This run uses the IHP SG13G2 PDK with a modified .lib file. The gates' delay, capacitance and power values were changed, so the results differ from those of the original IHP SG13G2. The other PDK files (.lef, .gds, wire RC) are unchanged.

<file path="src/rtl/mem_stage_pkg.sv">
// Shared definitions for the MM stage: mm_ctl bit positions, FSM states and WB encodings.
package mem_stage_pkg;

    localparam int unsigned MM_LOAD  = 0;
    localparam int unsigned MM_STORE = 1;
    localparam int unsigned MM_FDEST = 2;

    localparam logic [3:0] WB_NONE = 4'b0000;

    typedef enum logic {
        ST_IDLE   = 1'b0,
        ST_ACCESS = 1'b1
    } mm_state_t;

    function automatic logic is_mem_op(input logic [2:0] ctl);
        return ctl[MM_LOAD] | ctl[MM_STORE];
    endfunction

    // Store wins when both bits are set, so only a pure load returns memory data.
    function automatic logic is_load_only(input logic [2:0] ctl);
        return ctl[MM_LOAD] & ~ctl[MM_STORE];
    endfunction

endpackage

</file>
<file path="src/rtl/mem_stage_pipe_reg.sv">
// EX/MM pipeline register: loads when enabled, substituting a bubble for busy or faulting EX slots.
module mm_pipe_reg
    import mem_stage_pkg::*;
(
    input  logic        clk,
    input  logic        rst,
    input  logic        load_en,
    input  logic        ex_busy,
    input  logic        ex_exc,
    input  logic [2:0]  mm_ctl,
    input  logic        result_P,
    input  logic [31:0] result_I,
    input  logic [31:0] result_F,
    input  logic [3:0]  WB_in,
    output logic [2:0]  q_ctl,
    output logic        q_p,
    output logic [31:0] q_i,
    output logic [31:0] q_f,
    output logic [3:0]  q_wb,
    output logic        q_exc
);

    always_ff @(posedge clk or posedge rst) begin
        if (rst) begin
            q_ctl <= '0;
            q_p   <= 1'b0;
            q_i   <= '0;
            q_f   <= '0;
            q_wb  <= WB_NONE;
            q_exc <= 1'b0;
        end else if (load_en) begin
            if (ex_busy || ex_exc) begin
                q_ctl <= '0;
                q_p   <= 1'b0;
                q_i   <= '0;
                q_f   <= '0;
                q_wb  <= WB_NONE;
                // A faulting slot is still a bubble, but remembers the fault for one cycle.
                q_exc <= ex_exc & ~ex_busy;
            end else begin
                q_ctl <= mm_ctl;
                q_p   <= result_P;
                q_i   <= result_I;
                q_f   <= result_F;
                q_wb  <= WB_in;
                q_exc <= 1'b0;
            end
        end
    end

endmodule

</file>
<file path="src/rtl/mem_stage.sv">
// MM pipeline stage: EX/MM register, req/ack data-memory access FSM, forwarding and WB bundle.
// Optional macro MM_TIMEOUT_EN adds an ack-wait timeout that aborts the access with a bus error.
module mem_stage
    import mem_stage_pkg::*;
#(
    parameter int unsigned AW      = 32,
    parameter int unsigned TIMEOUT = 15
) (
    input  logic          clk,
    input  logic          rst,
    input  logic          ex_busy,
    input  logic          ex_exc,
    input  logic [2:0]    mm_ctl,
    input  logic          result_P,
    input  logic [31:0]   result_I,
    input  logic [31:0]   result_F,
    input  logic [31:0]   Wdata,
    input  logic [3:0]    WB_in,
    output logic          dmem_req,
    output logic          dmem_we,
    output logic [AW-1:0] dmem_addr,
    output logic [31:0]   dmem_wdata,
    input  logic          dmem_ack,
    input  logic [31:0]   dmem_rdata,
    output logic          mm_stall,
    output logic          pval_mm,
    output logic [31:0]   rval_mm,
    output logic [31:0]   fval_mm,
    output logic [3:0]    WB_out,
    output logic          wb_pval,
    output logic [31:0]   wb_rval,
    output logic [31:0]   wb_fval,
    output logic [1:0]    mm_exc
);

    if (AW < 3 || AW > 32 || TIMEOUT < 1 || TIMEOUT > 16) begin : g_param_check
        $error("mem_stage: AW must be 3..32 and TIMEOUT 1..16");
    end

    mm_state_t   state;
    logic        pipe_en;
    logic        capture_mem;
    logic [2:0]  q_ctl;
    logic        q_p;
    logic [31:0] q_i;
    logic [31:0] q_f;
    logic [3:0]  q_wb;
    logic        q_exc;
    logic        q_load;
    logic [31:0] ld_data;

`ifdef MM_TIMEOUT_EN
    localparam logic [3:0] WAIT_LAST = 4'(TIMEOUT - 1);
    logic [3:0] wait_cnt;
    logic       aborted;
    logic       bus_err;
`endif

    assign pipe_en     = (state == ST_IDLE);
    assign capture_mem = ~ex_busy & ~ex_exc & is_mem_op(mm_ctl);

    mm_pipe_reg u_pipe (
        .clk      (clk),
        .rst      (rst),
        .load_en  (pipe_en),
        .ex_busy  (ex_busy),
        .ex_exc   (ex_exc),
        .mm_ctl   (mm_ctl),
        .result_P (result_P),
        .result_I (result_I),
        .result_F (result_F),
        .WB_in    (WB_in),
        .q_ctl    (q_ctl),
        .q_p      (q_p),
        .q_i      (q_i),
        .q_f      (q_f),
        .q_wb     (q_wb),
        .q_exc    (q_exc)
    );

    // The request is launched from the raw EX inputs on the capture edge so that
    // dmem_req rises in the very next cycle while the EX/MM register freezes.
    always_ff @(posedge clk or posedge rst) begin
        if (rst) begin
            state      <= ST_IDLE;
            dmem_req   <= 1'b0;
            dmem_we    <= 1'b0;
            dmem_addr  <= '0;
            dmem_wdata <= '0;
            ld_data    <= '0;
`ifdef MM_TIMEOUT_EN
            wait_cnt   <= '0;
            aborted    <= 1'b0;
            bus_err    <= 1'b0;
`endif
        end else begin
`ifdef MM_TIMEOUT_EN
            bus_err <= 1'b0;
`endif
            case (state)
                ST_IDLE: begin
`ifdef MM_TIMEOUT_EN
                    aborted <= 1'b0;
`endif
                    if (capture_mem) begin
                        state      <= ST_ACCESS;
                        dmem_req   <= 1'b1;
                        dmem_we    <= mm_ctl[MM_STORE];
                        dmem_addr  <= {result_I[AW-1:2], 2'b00};
                        dmem_wdata <= Wdata;
`ifdef MM_TIMEOUT_EN
                        wait_cnt   <= '0;
`endif
                    end
                end
                ST_ACCESS: begin
                    if (dmem_ack) begin
                        state    <= ST_IDLE;
                        dmem_req <= 1'b0;
                        dmem_we  <= 1'b0;
                        ld_data  <= dmem_rdata;
                    end
`ifdef MM_TIMEOUT_EN
                    else if (wait_cnt == WAIT_LAST) begin
                        state    <= ST_IDLE;
                        dmem_req <= 1'b0;
                        dmem_we  <= 1'b0;
                        aborted  <= 1'b1;
                        bus_err  <= 1'b1;
                    end else begin
                        wait_cnt <= wait_cnt + 4'd1;
                    end
`endif
                end
                default: state <= ST_IDLE;
            endcase
        end
    end

    assign q_load   = is_load_only(q_ctl);
    assign mm_stall = (state == ST_ACCESS) & ~dmem_ack;

    // The EX/MM register still holds the finished memory op in the cycle after ack,
    // so the WB bundle is steered from it plus the latched load data.
    always_comb begin
        WB_out  = (state == ST_IDLE) ? q_wb : WB_NONE;
`ifdef MM_TIMEOUT_EN
        if (aborted) begin
            WB_out = WB_NONE;
        end
`endif
        wb_pval = q_p;
        wb_rval = (q_load & ~q_ctl[MM_FDEST]) ? ld_data : q_i;
        wb_fval = (q_load &  q_ctl[MM_FDEST]) ? ld_data : q_f;
    end

    assign pval_mm = q_p;
    assign rval_mm = q_i;
    assign fval_mm = q_f;

`ifdef MM_TIMEOUT_EN
    assign mm_exc = {bus_err, q_exc};
`else
    assign mm_exc = {1'b0, q_exc};
`endif

endmodule
</file>
<file path="config.mk">
export PLATFORM = ihp-sg13g2
export DESIGN_NAME = mem_stage
export DESIGN_NICKNAME = d
export VERILOG_FILES = /design/src/rtl/mem_stage_pkg.sv /design/src/rtl/mem_stage_pipe_reg.sv /design/src/rtl/mem_stage.sv
export SDC_FILE = /design/constraint.sdc
export NUM_CORES = 1
export LEC_CHECK = 0
export BUFFER_PORTS_ARGS = -buffer_cell sg13g2_buf_2
export CAP_MARGIN = 10
export CORE_MARGIN = 20
export CORE_UTILIZATION = 49
export CTS_CLUSTER_DIAMETER = 50
export CTS_CLUSTER_SIZE = 4
export DETAILED_ROUTE_END_ITERATION = 16
export LIB_FILES = /design/modified/sg13g2_stdcell_typ_1p20V_25C.lib
export PLACE_DENSITY = 0.88
export SLEW_MARGIN = 20
export SYNTH_ARGS = -nofsm -noshare
export SYNTH_HDL_FRONTEND = slang
export SYNTH_SLANG_ARGS = --single-unit
</file>
<file path="constraint.sdc">
create_clock -name clk -period 5.65 [get_ports clk]
set_input_delay 0.8475 -clock clk [delete_from_list [all_inputs] [get_ports clk]]
set_output_delay 0.8475 -clock clk [all_outputs]
set_load 0.01 [all_outputs]
</file>
<file path="ihp-sg13g2_excerpts/config.mk">
# From ihp-sg13g2/config.mk (excerpt)
# A value set with ?= is a default, which the design's own settings replace.
export DONT_USE_CELLS += \
sg13g2_lgcp_1 \
sg13g2_sighold \
sg13g2_slgcp_1 \
sg13g2_dfrbp_2
export MIN_ROUTING_LAYER    ?= Metal2
export MAX_ROUTING_LAYER    ?= Metal5
</file>
<file path="ihp-sg13g2_excerpts/tech.lef">
# From ihp-sg13g2/lef/sg13g2_tech.lef (excerpt)
LAYER Metal1
  TYPE ROUTING ;
  DIRECTION HORIZONTAL ;
  PITCH 0.42 ;
  WIDTH 0.16 ;
END Metal1
LAYER Metal2
  TYPE ROUTING ;
  DIRECTION VERTICAL ;
  PITCH 0.48 ;
  WIDTH 0.20 ;
END Metal2
LAYER Metal3
  TYPE ROUTING ;
  DIRECTION HORIZONTAL ;
  PITCH 0.42 ;
  WIDTH 0.20 ;
END Metal3
LAYER Metal4
  TYPE ROUTING ;
  DIRECTION VERTICAL ;
  PITCH 0.48 ;
  WIDTH 0.20 ;
END Metal4
LAYER Metal5
  TYPE ROUTING ;
  DIRECTION HORIZONTAL ;
  PITCH 0.42 ;
  WIDTH 0.20 ;
END Metal5
# From ihp-sg13g2/lef/sg13g2_stdcell.lef (excerpt)
SITE CoreSite
  CLASS CORE ;
  SIZE 0.48 BY 3.78 ;
END CoreSite
</file>
<file path="ihp-sg13g2_excerpts/setRC.tcl">
# From ihp-sg13g2/setRC.tcl (excerpt)
# Resistance in kohm and capacitance in pF, per um of wire. Final timing uses extracted values instead.
set_layer_rc -layer Metal2 -resistance 2.53519E-03 -capacitance 1.69121E-04
set_layer_rc -layer Metal3 -resistance 1.54329E-03 -capacitance 1.82832E-04
set_layer_rc -layer Metal4 -resistance 6.31424E-04 -capacitance 1.66454E-04
set_layer_rc -layer Metal5 -resistance 6.84051E-04 -capacitance 8.57431E-05
set_wire_rc -signal -resistance 2.07259E-03 -capacitance 1.73072E-04
set_wire_rc -clock -resistance 2.48603E-03 -capacitance 1.44812E-04
</file>
<file path="ihp-sg13g2_excerpts/modified/cells.lib">
/* Modified .lib (not the original IHP SG13G2 values) */
/* Excerpt of the modified library that the flow read. It holds, for a selection of cell families,
   the type with the most instances after synthesis (run 1). It also covers part of the worst setup
   path after layout (run 1). Delay tables are given for some arcs of that path, cut to the rows and
   columns near its slews and loads. Of an arc's conditions, only those that set its delay on the
   path are kept. Further tables are examples, with their first few index points only. Everything
   else is left out. */
/* /design/modified/sg13g2_stdcell_typ_1p20V_25C.lib (modified) */
library (sg13g2_stdcell_typ_1p20V_25C) {
  delay_model : table_lookup;
  capacitive_load_unit (1,pf);
  leakage_power_unit : "1pW";
  time_unit : "1ns";
  voltage_unit : "1V";
  nom_voltage : 1.2;
  power_lut_template (POWER_7x7ds1) {
    variable_1 : input_transition_time;
    variable_2 : total_output_net_capacitance;
  }
  lu_table_template (TIMING_DELAY_7x7ds1) {
    variable_1 : input_net_transition;
    variable_2 : total_output_net_capacitance;
  }
  power_lut_template (passive_POWER_7x1ds1) {
    variable_1 : input_transition_time;
  }
  cell (sg13g2_a22oi_1) {
    area : 10.8486;
    cell_leakage_power : 127.756;
    pin (Y) {
      direction : "output";
      function : "!((A1*A2)+(B1*B2))";
      timing () {
        related_pin : "A1";
        timing_sense : negative_unate;
        timing_type : combinational;
        cell_rise (TIMING_DELAY_7x7ds1) {
          index_1 ("0.0186, 0.0966, 0.174");
          index_2 ("0.001, 0.0234, 0.039");
          values ( \
            "0.048127, 0.165139, 0.245409", \
            "0.0730049, 0.194782, 0.275384", \
            "0.0877989, 0.219455, 0.300778" \
          );
        }
      }
      internal_power () {
        related_pin : "B2";
        rise_power (POWER_7x7ds1) {
          index_1 ("0.0186, 0.0966, 0.174");
          index_2 ("0.001, 0.0234, 0.039");
          values ( \
            "0.00281697, 0.00308297, 0.00307013", \
            "0.0025287, 0.00283682, 0.00290259", \
            "0.00258575, 0.00281569, 0.0028064" \
          );
        }
      }
    }
    pin (A1) {
      direction : "input";
      capacitance : 0.00409677;
    }
    pin (A2) {
      direction : "input";
      capacitance : 0.00408631;
    }
    pin (B1) {
      direction : "input";
      capacitance : 0.00400999;
    }
    pin (B2) {
      direction : "input";
      capacitance : 0.00398031;
    }
  }
  cell (sg13g2_buf_1) {
    area : 7.2576;
    cell_leakage_power : 87.1504;
    pin (X) {
      direction : "output";
      function : "A";
      timing () {
        related_pin : "A";
        timing_sense : positive_unate;
        timing_type : combinational;
        cell_rise (TIMING_DELAY_7x7ds1) {
          index_1 ("0.174, 0.3294, 0.6408, 1.263");
          index_2 ("0.039, 0.0648, 0.108, 0.18");
          values ( \
            "0.270072, 0.360712, 0.51213, 0.764703", \
            "0.310194, 0.400424, 0.551665, 0.803993", \
            "0.368067, 0.458183, 0.608861, 0.861029", \
            "0.451336, 0.540732, 0.691614, 0.942471" \
          );
        }
      }
    }
    pin (A) {
      direction : "input";
      capacitance : 0.00282924;
    }
  }
  cell (sg13g2_buf_2) {
    area : 9.072;
    pin (X) {
      direction : "output";
      function : "A";
      timing () {
        related_pin : "A";
        timing_sense : positive_unate;
        timing_type : combinational;
        cell_fall (TIMING_DELAY_7x7ds1) {
          index_1 ("0.0186, 0.0966, 0.174");
          index_2 ("0.001, 0.0468");
          values ( \
            "0.0769201, 0.154436", \
            "0.122634, 0.201788", \
            "0.152689, 0.234243" \
          );
        }
      }
    }
    pin (A) {
      direction : "input";
      capacitance : 0.00327407;
    }
  }
  cell (sg13g2_dfrbpq_1) {
    area : 48.9888;
    cell_leakage_power : 403.308;
    pin (Q) {
      direction : "output";
      function : "IQ";
      timing () {
        related_pin : "CLK";
        timing_sense : non_unate;
        timing_type : rising_edge;
        cell_rise (TIMING_DELAY_7x7ds1) {
          index_1 ("0.0186, 0.0966, 0.174");
          index_2 ("0.001, 0.0234");
          values ( \
            "0.212584, 0.301316", \
            "0.263681, 0.353195", \
            "0.298591, 0.38794" \
          );
        }
      }
    }
    pin (CLK) {
      direction : "input";
      capacitance : 0.00368367;
      internal_power () {
        rise_power (passive_POWER_7x1ds1) {
          index_1 ("0.0186, 0.0966");
          values ( \
            "0.0156865, 0.0151379" \
          );
        }
      }
    }
    pin (D) {
      direction : "input";
      capacitance : 0.00188809;
    }
    pin (RESET_B) {
      direction : "input";
      capacitance : 0.00676526;
    }
    ff (IQ,IQN) {
      clear : "RESET_B'";
      clocked_on : "CLK";
      next_state : "D";
    }
  }
  cell (sg13g2_inv_1) {
    area : 5.4432;
    cell_leakage_power : 48.5125;
    pin (Y) {
      direction : "output";
      function : "!(A)";
      timing () {
        related_pin : "A";
        timing_sense : negative_unate;
        timing_type : combinational;
        cell_fall (TIMING_DELAY_7x7ds1) {
          index_1 ("0.0186, 0.0966");
          index_2 ("0.001, 0.0234");
          values ( \
            "0.0180943, 0.0656549", \
            "0.0361126, 0.107244" \
          );
        }
      }
    }
    pin (A) {
      direction : "input";
      capacitance : 0.00266673;
    }
  }
  cell (sg13g2_mux2_1) {
    area : 18.144;
    cell_leakage_power : 147.803;
    pin (X) {
      direction : "output";
      function : "(!S*A0)+(S*A1)";
      timing () {
        related_pin : "S";
        timing_sense : negative_unate;
        timing_type : combinational;
        when : "(A0 * !A1)";
        cell_fall (TIMING_DELAY_7x7ds1) {
          index_1 ("0.174, 0.3294, 0.6408, 1.263");
          index_2 ("0.001, 0.0234");
          values ( \
            "0.195199, 0.261745", \
            "0.22602, 0.292661", \
            "0.271101, 0.337766", \
            "0.33354, 0.400931" \
          );
        }
      }
      internal_power () {
        related_pin : "S";
        rise_power (POWER_7x7ds1) {
          index_1 ("0.0186, 0.0966");
          index_2 ("0.001, 0.0234");
          values ( \
            "0.0129798, 0.013524", \
            "0.0128492, 0.0133658" \
          );
        }
      }
    }
    pin (A0) {
      direction : "input";
      capacitance : 0.00308641;
    }
    pin (A1) {
      direction : "input";
      capacitance : 0.00320192;
    }
    pin (S) {
      direction : "input";
      capacitance : 0.00560584;
    }
  }
  cell (sg13g2_nand3b_1) {
    area : 12.7008;
    cell_leakage_power : 123.762;
    pin (Y) {
      direction : "output";
      function : "!(!A_N*B*C)";
      timing () {
        related_pin : "A_N";
        timing_sense : positive_unate;
        timing_type : combinational;
        cell_rise (TIMING_DELAY_7x7ds1) {
          index_1 ("0.0186, 0.0966, 0.174");
          index_2 ("0.001, 0.0234, 0.039");
          values ( \
            "0.0593005, 0.12906, 0.175859", \
            "0.0954148, 0.165858, 0.212814", \
            "0.11835, 0.18927, 0.236289" \
          );
        }
      }
    }
    pin (A_N) {
      direction : "input";
      capacitance : 0.00202253;
    }
    pin (B) {
      direction : "input";
      capacitance : 0.00270551;
    }
    pin (C) {
      direction : "input";
      capacitance : 0.00272075;
    }
  }
  cell (sg13g2_nor2b_1) {
    area : 9.072;
    cell_leakage_power : 97.6935;
    pin (Y) {
      direction : "output";
      function : "!(A+!B_N)";
    }
    pin (A) {
      direction : "input";
      capacitance : 0.00283578;
    }
    pin (B_N) {
      direction : "input";
      capacitance : 0.00219795;
    }
  }
  cell (sg13g2_nor3_1) {
    area : 9.072;
    pin (Y) {
      direction : "output";
      function : "!(A+B+C)";
      timing () {
        related_pin : "A";
        timing_sense : negative_unate;
        timing_type : combinational;
        cell_rise (TIMING_DELAY_7x7ds1) {
          index_1 ("0.0186, 0.0966");
          index_2 ("0.0234, 0.039, 0.0648");
          values ( \
            "0.28387, 0.424506, 0.656655", \
            "0.312074, 0.453151, 0.686113" \
          );
        }
      }
    }
    pin (A) {
      direction : "input";
      capacitance : 0.00292065;
    }
    pin (B) {
      direction : "input";
      capacitance : 0.00293159;
    }
    pin (C) {
      direction : "input";
      capacitance : 0.0028118;
    }
  }
  cell (sg13g2_or2_1) {
    area : 9.072;
    cell_leakage_power : 67.788;
    pin (X) {
      direction : "output";
      function : "(A+B)";
      timing () {
        related_pin : "A";
        timing_sense : positive_unate;
        timing_type : combinational;
        cell_rise (TIMING_DELAY_7x7ds1) {
          index_1 ("0.0186, 0.0966");
          index_2 ("0.001, 0.0234");
          values ( \
            "0.0411477, 0.0893089", \
            "0.0682772, 0.11682" \
          );
        }
      }
    }
    pin (A) {
      direction : "input";
      capacitance : 0.00227125;
    }
    pin (B) {
      direction : "input";
      capacitance : 0.00211335;
    }
  }
  cell (sg13g2_tielo) {
    area : 7.2576;
    cell_leakage_power : 45.1214;
    pin (L_LO) {
      direction : "output";
      function : "0";
    }
  }
}
</file>
The following results are with the modified .lib, not the original.
Yosys cells after proc, flatten, opt, wreduce, memory -nomap -nowiden
Cells that the tools add are included.
{"block": "word_totals", "regBits": 170, "in_bits": 141, "output_inout_bits": 203, "wordCells": 49}
{"block": "op_classes", "eq_ne": 2, "muxes": 17, "n_bitwise": 14, "n_reduce_logical": 4}
{"cell": "two-way mux 32 bit", "count": 4}
{"cell": "two-way mux 4 bit", "count": 2}
{"cell": "AND 1 bit", "count": 7}
{"cell": "two-way mux 1 bit", "count": 7}
{"cell": "NOT 1 bit", "count": 6}
{"cell": "one-hot mux 1 bit (2 select lines)", "count": 3}
{"cell": "AND reduction 2 bit", "count": 3}
{"cell": "two-way mux 3 bit", "count": 1}
{"cell": "!= test 2 x 1 -> 1 bit (second input constant)", "count": 1}
{"cell": "!= test 2 bit (second input constant)", "count": 1}
{"cell": "logical OR 1 bit", "count": 1}
{"cell": "bitwise OR 1 bit", "count": 1}

Longest topological paths before layout
Gate-level depths: netlist (run 1).
{"block": "depth", "depth_word": 5, "ltp_mapped": 6, "depth_no_buf": 3}

Cells and area by module
Synthesis (run 1) repeated with hierarchy kept, for this count alone.
{"block": "unflattened", "hier_cells": 614, "area_unflattened_um2": 14270.3}
{"module": "mem_stage", "n_inst": 1, "cells_per_inst": 297, "area_per_inst_um2": 8117.6, "seq_area_each_um2": 4751.9}
{"module": "mm_pipe_reg", "n_inst": 1, "cells_per_inst": 317, "area_per_inst_um2": 6152.6, "seq_area_each_um2": 3576.2}

Least setup slack after synthesis (run 1)
OpenSTA, ideal clock, no wires.
{"block": "synth_timing", "path_type": "register -> output", "from": "reg u_pipe.q_ctl[1]", "to": "out wb_fval[10]", "arrival_ns": 1.022, "required_ns": 4.803, "slack_ns": 3.780, "path_stages_with_launch": 5, "n_path_buf": 2, "cell_sequence": "dfrbpq_1 -> nand3b_1 -> buf_1 -> buf_1 -> mux2_1"}
{"block": "synth_between", "elab_chain_cells": 4}
{"element": "start: declaration", "line": "mem_stage_pipe_reg.sv:15", "text": "output logic [2:0] q_ctl,"}
{"element": "start signal: assignment", "line": "mem_stage_pipe_reg.sv:41", "text": "q_ctl <= mm_ctl;"}
{"element": "NOT 1 bit", "line": "mem_stage_pkg.sv:21", "text": "return ctl[MM_LOAD] & ~ctl[MM_STORE];"}
{"element": "AND 1 bit", "line": "mem_stage_pkg.sv:21"}
{"element": "AND 1 bit", "line": "mem_stage.sv:154", "text": "wb_fval = (q_load & q_ctl[MM_FDEST]) ? ld_data : q_f;"}
{"element": "two-way mux 32 bit", "line": "mem_stage.sv:154"}
{"element": "end: declaration", "line": "mem_stage.sv:32", "text": "output logic [31:0] wb_fval,"}
Every way passes these cells.

Worst setup path after layout (run 1)
{"block": "layout_timing", "from": "reg u_pipe.q_ctl[0]", "to": "out wb_rval[28]"}
{"block": "layout_between", "elab_chain_cells": 3}
{"element": "AND 1 bit", "line": "mem_stage_pkg.sv:21"}
{"element": "AND 1 bit", "line": "mem_stage.sv:153", "text": "wb_rval = (q_load & ~q_ctl[MM_FDEST]) ? ld_data : q_i;"}
{"element": "two-way mux 32 bit", "line": "mem_stage.sv:153"}
{"element": "end: declaration", "line": "mem_stage.sv:31", "text": "output logic [31:0] wb_rval,"}
Every way passes these cells.

The excerpt's cells in the synthesized netlist (run 1)
{"cell_type": "dfrbpq_1", "count": 170, "total_area_um2": 8328.1}
{"cell_type": "mux2_1", "count": 158, "total_area_um2": 2866.8}
{"cell_type": "inv_1", "count": 76, "total_area_um2": 413.7}
{"cell_type": "a22oi_1", "count": 73, "total_area_um2": 791.9}
{"cell_type": "buf_1", "count": 20, "total_area_um2": 145.2}
{"cell_type": "buf_2", "count": 13, "total_area_um2": 117.9}
{"cell_type": "nor2b_1", "count": 6, "total_area_um2": 54.4}
{"cell_type": "nand3b_1", "count": 1, "total_area_um2": 12.7}
{"cell_type": "nor3_1", "count": 1, "total_area_um2": 9.1}
{"cell_type": "or2_1", "count": 1, "total_area_um2": 9.1}
{"cell_type": "tielo", "count": 1, "total_area_um2": 7.3}
{"cell_type": "other types (7)", "count": 15, "total_area_um2": 248.6}
{"cell_type": "total", "count": 535, "total_area_um2": 13004.7}

Worst setup path after layout (run 1), arc by arc
Loads are pin plus wire capacitance. Wire resistance can move a delay away from a plain table lookup.
{"block": "layout_path_start", "path_type": "register -> output", "launch_clock_arrival_ns": 0.5286}
{"cell_type": "dfrbpq_1", "pins": "CLK->Q", "edge_in_out": "rise->rise", "input_wire_delay_ns": 0.0000, "input_transition_ns": 0.0382, "output_load_pF": 0.0123, "cell_delay_ns": 0.2703, "out_arrival_ns": 0.7990}
{"cell_type": "inv_1", "pins": "A->Y", "edge_in_out": "rise->fall", "input_wire_delay_ns": 0.0000, "input_transition_ns": 0.0801, "output_load_pF": 0.0032, "cell_delay_ns": 0.0387, "out_arrival_ns": 0.8377}
{"cell_type": "nor3_1", "pins": "A->Y", "edge_in_out": "fall->rise", "input_wire_delay_ns": 0.0000, "input_transition_ns": 0.0250, "output_load_pF": 0.0592, "cell_delay_ns": 0.6083, "out_arrival_ns": 1.4460}
{"cell_type": "buf_1", "pins": "A->X", "edge_in_out": "rise->rise", "input_wire_delay_ns": 0.0001, "input_transition_ns": 0.7725, "output_load_pF": 0.0449, "cell_delay_ns": 0.4054, "out_arrival_ns": 1.8514}
{"cell_type": "buf_1", "pins": "A->X", "edge_in_out": "rise->rise", "input_wire_delay_ns": 0.0007, "input_transition_ns": 0.2408, "output_load_pF": 0.0854, "cell_delay_ns": 0.4489, "out_arrival_ns": 2.3010}
{"cell_type": "mux2_1", "pins": "S->X", "edge_in_out": "rise->fall", "input_wire_delay_ns": 0.0015, "input_transition_ns": 0.4414, "output_load_pF": 0.0061, "cell_delay_ns": 0.2574, "out_arrival_ns": 2.5599}
{"cell_type": "buf_2", "pins": "A->X", "edge_in_out": "fall->fall", "input_wire_delay_ns": 0.0001, "input_transition_ns": 0.0451, "output_load_pF": 0.0165, "cell_delay_ns": 0.1188, "out_arrival_ns": 2.6787}
{"block": "layout_capture", "arrival_ns": 2.6790, "required_ns": 4.8025, "slack_ns": 2.1236}

The following results are with the modified .lib, not the original.
==> impl_results.md, run 1 <==
* Final Max Tran Viols at 0
* Root buffer cell: buf_8
* Die width at a little over 200 um
* Setup WS post-layout at approximately 2100 ps
* H-tree Lvls at 5
* Nature of the critical path startpoint: register
* DRC errors left at 0
* CTS resizes at 0
* Area Growth Syn to Fin at 36.8%
* Routed Antenna Nets at 0
* Simple-Gate Fraction of Synth Area at less than 1%
* Setup violators final at 0
* Post-Syn Area per Cell at between 20 and 25 sq um
* RSZ-0062 raised after global routing: false
* Final core utilization at 68.9%
* Clock sinks at 170
* Mapped Cells at about 540
* First-pass GRT wire length at a little over 50000 um
* Largest net degree at the start of global routing at 17
* Later-pin clock latency in the skew report at 530 ps
* Final Cell Area at ~0.018 sq mm
* DRT Metal2 WL at 19300 um
* Worst min-delay path class: reg2reg
* N_diodes at 0
* TNS Setup at 0 ps
* Clk_skew at roughly 6 ps
* Synth cell types at 18
* Area post-placement at 0.0162 sq mm
* Num CTS Buffers at 49
* Fin. Hold Viols at 0
* Mux contribution to synthesized area at 22.0%
* Metal4 wire len at 979 um
* Max cap viols at 0
* Max-fanout violation count at 1
* Post-synthesis compound-gate area fraction at under 10%
* Dpl ws at between 2000 and 3000 ps
* Max Fclk at 284 MHz
* Crit path kind: reg2out
* Vias per inst at just under 6
* Worst r2r path cells at 6
* Yosys Warn Count at 1
* Boundary Pins at 344
* Initial core utilization at between 50% and 60%
* Worst Hold Depth at 1
* Slew @ Worst Pin at roughly 770 ps
* Routability cong. at roughly 0.63
* Final period util at approximately 62%
* Failing checks: max-fanout violations
* Vias at roughly 5800
* Row count at 42
* Leakage power at approximately 510 nW
* Die Span Y at approximately 200 um
* Mapped Area at ~0.013 sq mm
* Fin crit period at approximately 3500 ps
* Design Power at between 4 and 5 mW
* Arrival time at the worst endpoint at 2680 ps
* Peak VDD IR at ~3.6 mV
* Initial DRT Pass Iterations at 4
* Hold buffers post-CTS at 0
* Die Area at between 0.04 and 0.05 sq mm
* Vias in the first global route at 6081
* Post-DP HPWL at roughly 28000 um
* Critical path capture point type: primary output
* Final global-route overflow total at 0
* P per Cell Area at ~280 mW/mm^2
* Rel. slew slack at a little under 70%
* Initial antenna violation count at 0
* CP max FO at 8
* Nets@finish at 1101
* XOR/XNOR Fraction of Synth Area at 0%
* Largest family of logic cells by synthesized area: multiplexers
* Postcts setup bufs at 0
* Max Buffers Root-to-Sink at 3
* # Taps at 0
* IO buf count at between 300 and 400
* Routed WL at ~35000 um
* Core area at 0.0258 sq mm
* Worst-path clk slew at 40 ps
* GRT Util Overall at 11.0%
* DR WL Metal3 at about 15000 um
* Top sig layer: Metal4
* Register area share after synthesis at between 60% and 70%
* Share of cells above drive strength 1 at between 40% and 50%
* CTS tree: built
* Routed len/inst at 36.4 um
* Register bit total from synthesis at 170
* 1st-iter DRT viols at 257
* Worst Path Required at between 4000 and 5000 ps
* Status: complete, but fails checks
[layout make-up]
type | instances | area (sq um)
clock buffers | 59 | 1590
multi-input cells | 247 | 3820
fillers | 1118 | 8040
tie cells | 3 | 21.8
inverters | 76 | 414
flip-flops and latches | 170 | 8330
repair buffers | 413 | 3610
[worst paths after layout]
| check | end | slack [ps] | startpoint |
|---|---|---|---|
| max | wb_rval[28] | 2120 | u_pipe.q_ctl[0] |
| min | dmem_req | 400 | dmem_req |
| max reg2reg | dmem_wdata[23] | 3330 | state |
| min reg2reg | dmem_req | 400 | dmem_req |
| max in group asynchronous | dmem_wdata[8] | 3530 | rst |
| min in group asynchronous | u_pipe.q_f[2] | 930 | rst |
[sequential cells by signal, summed over array words and instances (netlist names), 3 cells and up]
name          flops
u_pipe.q_wb       4
u_pipe.q_i       32
ld_data          32
dmem_addr        30
u_pipe.q_f       32
u_pipe.q_ctl      3
dmem_wdata       32
[routing by layer]
| metal | up-vias | GRT usage, % |
|---|---|---|
| Metal1 | 2854 | - |
| Metal2 | 2778 | 29.1 |
| Metal3 | 141 | 16.4 |
| Metal4 | 0 | 0.106 |
| Metal5 | - | 0 |
[logic make-up after synthesis]
family          Yosys count
flops                   170
simple gates             13
mux                     158
compound gates           76
other cells               1
buf+inv                 117
[cell usage in the layout (no fill, tap or decap), drive strengths merged]
| cell type | n |
|---|---|
| a22oi | 73 |
| inv | 76 |
| a221oi | 1 |
| or2 | 1 |
| tielo | 3 |
| a21o | 2 |
| mux2 | 158 |
| nor2b | 6 |
| dfrbpq | 170 |
| nand3b | 1 |
| nand2 | 1 |
| nor2 | 2 |
| buf | 472 |
| nor3 | 2 |
[worst max-delay path, stage by stage, from the launching register on]
cell and delay, ps:
dfrbpq_1 270, inv_1 40, nor3_1 610, buf_1 410, buf_1 450, mux2_1 260, buf_2 120
[synthesized netlist by cell type, drive strengths merged]
cell	n	area, sq um
dfrbpq	170	8330
mux2	158	2870
inv	76	414
a22oi	73	792
buf	41	434
nor2b	6	54.4
a21o	2	25.4
nor2	2	14.5
nor3	2	25.4
a221oi	1	14.5
nand2	1	7.26
nand3b	1	12.7
or2	1	9.07
tielo	1	7.26
[through the flow]
stage | instances | hold WS (ps)
2_1_floorplan | 537 | 361
3_3_place_gp | 909 | 374
3_5_place_dp | 909 | 378
4_1_cts | 968 | 392
5_1_grt | 968 | 418
6_report | 968 | 399
[power breakdown]
group	internal, mW	switching, mW
clock	1.12	0.472
combinational	0.327	0.220
sequential	2.68	0.104
(Power assumes the default switching activity.)
==> run 2: changes to the inputs <==
--- a/config.mk
+++ b/config.mk
@@ -8,12 +8,12 @@
 export BUFFER_PORTS_ARGS = -buffer_cell sg13g2_buf_2
 export CAP_MARGIN = 10
 export CORE_MARGIN = 20
-export CORE_UTILIZATION = 49
+export CORE_UTILIZATION = 44
 export CTS_CLUSTER_DIAMETER = 50
 export CTS_CLUSTER_SIZE = 4
 export DETAILED_ROUTE_END_ITERATION = 16
 export LIB_FILES = /design/modified/sg13g2_stdcell_typ_1p20V_25C.lib
-export PLACE_DENSITY = 0.88
+export PLACE_DENSITY = 0.83
 export SLEW_MARGIN = 20
 export SYNTH_ARGS = -nofsm -noshare
 export SYNTH_HDL_FRONTEND = slang
==> constraint.sdc (replaced) <==
create_clock -name clk -period 3 [get_ports clk]
set_input_delay 0.45 -clock clk [delete_from_list [all_inputs] [get_ports clk]]
set_output_delay 0.45 -clock clk [all_outputs]
set_load 0.01 [all_outputs]
The following results are with the modified .lib, not the original.
==> run 2 against run 1 <==
Effect of this change:
- the run still ends with max-fanout violations unresolved
- final cell count increased by 0.52%
- utilization decreased by 6.2 points
- total power increased by 88%
- die area increased by 9.1%
- sequential power increased by 88%
- worst hold slack got worse by 290 ps
- non-clock buffer count increased by 5
- routed wire length decreased by 3.4%
- via count decreased by 3.4%
- clock skew decreased by 1.3 ps
- count of clock-buffer cells in the layout unchanged
- sequential share of layout area decreased by 0.17 points
- critical path type unchanged
==> impl_results.md, run 2 (same netlist as run 1, synthesis figures left out) <==
* Worst Path Required at 2550 ps (-2250 ps)
* Switch share at 16.0% (-0.24 points)
* Most frequent cells in the layout: 356 x buf_2, 170 x dfrbpq_1, 158 x mux2_1
* Routed Antenna Nets at 0 (unchanged)
* Final global-route overflow total at 0 (unchanged)
* GRT Util Overall at 9.85% (-1.2 points)
* Worst-path clk slew at 40 ps (about the same)
* Leakage power at 636 nW (+24%)
* Setup violators final at 0 (unchanged)
* Max Fclk at approximately 370 MHz
* CTS tree: built
* CTS resizes at 0 (unchanged)
* Fill cells at 1346 (+20%)
* Reg area at 0.00833 sq mm (unchanged)
* Max cap viols at 0 (unchanged)
* Post-DP HPWL at 27900 um (+0.74%)
* Die Area at 0.0449 sq mm (+9.1%)
* Fin crit period at approximately 2700 ps
* Max-fanout violation count at 1 (unchanged)
* DR WL Metal3 at 15300 um (+2.6%)
* Largest net degree at the start of global routing at 17 (unchanged)
* Root buffer cell: buf_8
* TNS Setup at 0 ps (unchanged)
* Die Span Y at 212 um (+4.4%)
* Routability cong. at 0.615 (-1.7%)
* Status: complete, but fails checks
* Final Max Tran Viols at 0 (unchanged)
* Later-pin clock latency in the skew report at 530 ps (about the same)
* Core area at 0.0285 sq mm (+10%)
* N_diodes at 0 (unchanged)
* CP max-delay cell: buf_1
* Die width at 212 um (+4.4%)
* Worst path top cell family by delay: buffers and inverters
* Seq pwr share at 56.7% (+0.2 points)
* Arrival time at the worst endpoint at 2250 ps (-430 ps)
* Worst min-delay path class: in2reg
* Min Hold Slack at 114 ps (-285 ps)
* Clock sinks at 170 (unchanged)
* Slew @ Worst Pin at 424 ps (-349 ps)
* Initial antenna violation count at 0 (unchanged)
* Peak VDD IR at 3.16 mV (-11%)
* Routed len/inst at 35.0 um (-3.9%)
* Crit path kind: reg2out
* Postcts setup bufs at 0 (unchanged)
* Comb pwr share at 11.1% (about the same)
* H-tree Lvls at 5 (unchanged)
* CP dominant cell by count: buf_1
* Row count at 44 (+4.8%)
* Max Buffers Root-to-Sink at 3 (unchanged)
* Net Switching at 1.47 mW (+85%)
* Critical Path Max Stage Delay at 430 ps (-180 ps)
* Metal4 wire len at 359 um (-63%)
* IO buf count at 340 (unchanged)
* P per Cell Area at 517 mW/mm^2 (+87%)
* Hold buffers post-CTS at 0 (unchanged)
* Initial DRT Pass Iterations at 4 (unchanged)
* Vias at 5575 (-3.4%)
* Part of the power in the clock network at 32.3% (about the same)
* CP max FO at 8 (unchanged)
* Rel. slew slack at 83.1% (+14 points)
* Vias in the first global route at 6047 (-0.56%)
* RSZ-0062 raised after global routing: false
* Fin. Hold Viols at 0 (unchanged)
* Area Growth Syn to Fin at 37.3%
* DRC errors left at 0 (unchanged)
* Clk_skew at 4.87 ps (-1.28 ps)
* Multi-input logic area at 0.00382 sq mm (unchanged)
* Nature of the critical path startpoint: register
* Boundary Pins at 344 (unchanged)
* Initial core utilization at 45.6% (-4.7 points)
* # Taps at 0 (unchanged)
* 1st-iter DRT viols at 241 (-6.2%)
* Final period util at ~90%
* DRT Metal2 WL at 18400 um (-5.1%)
* Cells along the critical path: inv_1 -> nor3_1 -> buf_1 -> buf_1 -> mux2_1 -> buf_2
* Commonest non-fill, non-tap cell in the layout: buf_2
* Nets@finish at 1106 (+0.45%)
* Internal power at 7.77 mW (+88%)
* Failing checks: max-fanout violations
* Critical path capture point type: primary output
* Share of cells above drive strength 1 at 41.9% (+0.61 points)
* First-pass GRT wire length at 49000 um (-2.6%)
* WP buf/inv at 4 (unchanged)
* Routed WL at 34000 um (-3.4%)
* Num CTS Buffers at 49 (unchanged)
* Vias per inst at 5.73 (-3.9%)
-- run 2: path summary, 6_finish.rpt --
path	slack [ps]	start	endpoint	cells past startpoint
worst max register to register	960	state	dmem_wdata[10]	5
max in group asynchronous	1740	rst	dmem_wdata[26]	5
worst max-delay path	300	u_pipe.q_ctl[0]	wb_rval[8]	6
worst min-delay path	110	result_I[1]	u_pipe.q_i[1]	3
worst min register to register	400	u_pipe.q_wb[1]	u_pipe.q_wb[1]	2
min in group asynchronous	270	rst	ld_data[19]	2
-- run 2: area by class of cell --
cell class | instances | share of cell area (%)
Multi-Input combinational cell | 247 | 21.4
Inverter | 76 | 2.33
Sequential cell | 170 | 46.6
Timing Repair Buffer | 418 | 20.6
Clock buffer | 59 | 8.93
Tie cell | 3 | 0.122
-- run 2: power groups by stage --
| stage | logic, mW | registers, mW | clock network (mW) |
|---|---|---|---|
| 2_1_floorplan | 0.497 | 5.28 | 0 |
| 4_1_cts | 1.03 | 5.24 | 3.00 |
| 5_1_grt | 1.09 | 5.27 | 3.11 |
| 3_5_place_dp | 1.03 | 5.28 | 0 |
| 6_report | 1.02 | 5.24 | 2.98 |
| 3_3_place_gp | 1.01 | 5.27 | 0 |
-- run 2: tightest hold or removal path, delay by kind of cell --
kind | cells | cell delay [ps]
buf+inv | 2 | 100
compound gates | 1 | 50
-- run 2: routing by layer --
layer / vias to the layer above / part of all wire [%] / GRT usage (%)
Metal5: - / 0 / 0
Metal4: 0 / 1.1 / 0
Metal3: 78 / 45 / 15.7
Metal2: 2630 / 54 / 24.7
Metal1: 2867 / - / -
-- run 2: per-stage QoR --
| stage | instance area (sq um) | instances | util, % | setup WS, ps | power (mW) |
|---|---|---|---|---|---|
| floorplan | 13000 | 537 | - | 387 | 5.78 |
| global placement | 16300 | 914 | 57.1 | 865 | 6.28 |
| detailed placement | 16300 | 914 | 57.1 | 791 | 6.31 |
| CTS | 17900 | 973 | 62.7 | 252 | 9.27 |
| global route | 17900 | 973 | 62.7 | 136 | 9.47 |
| finish | 17900 | 973 | 62.7 | 302 | 9.24 |
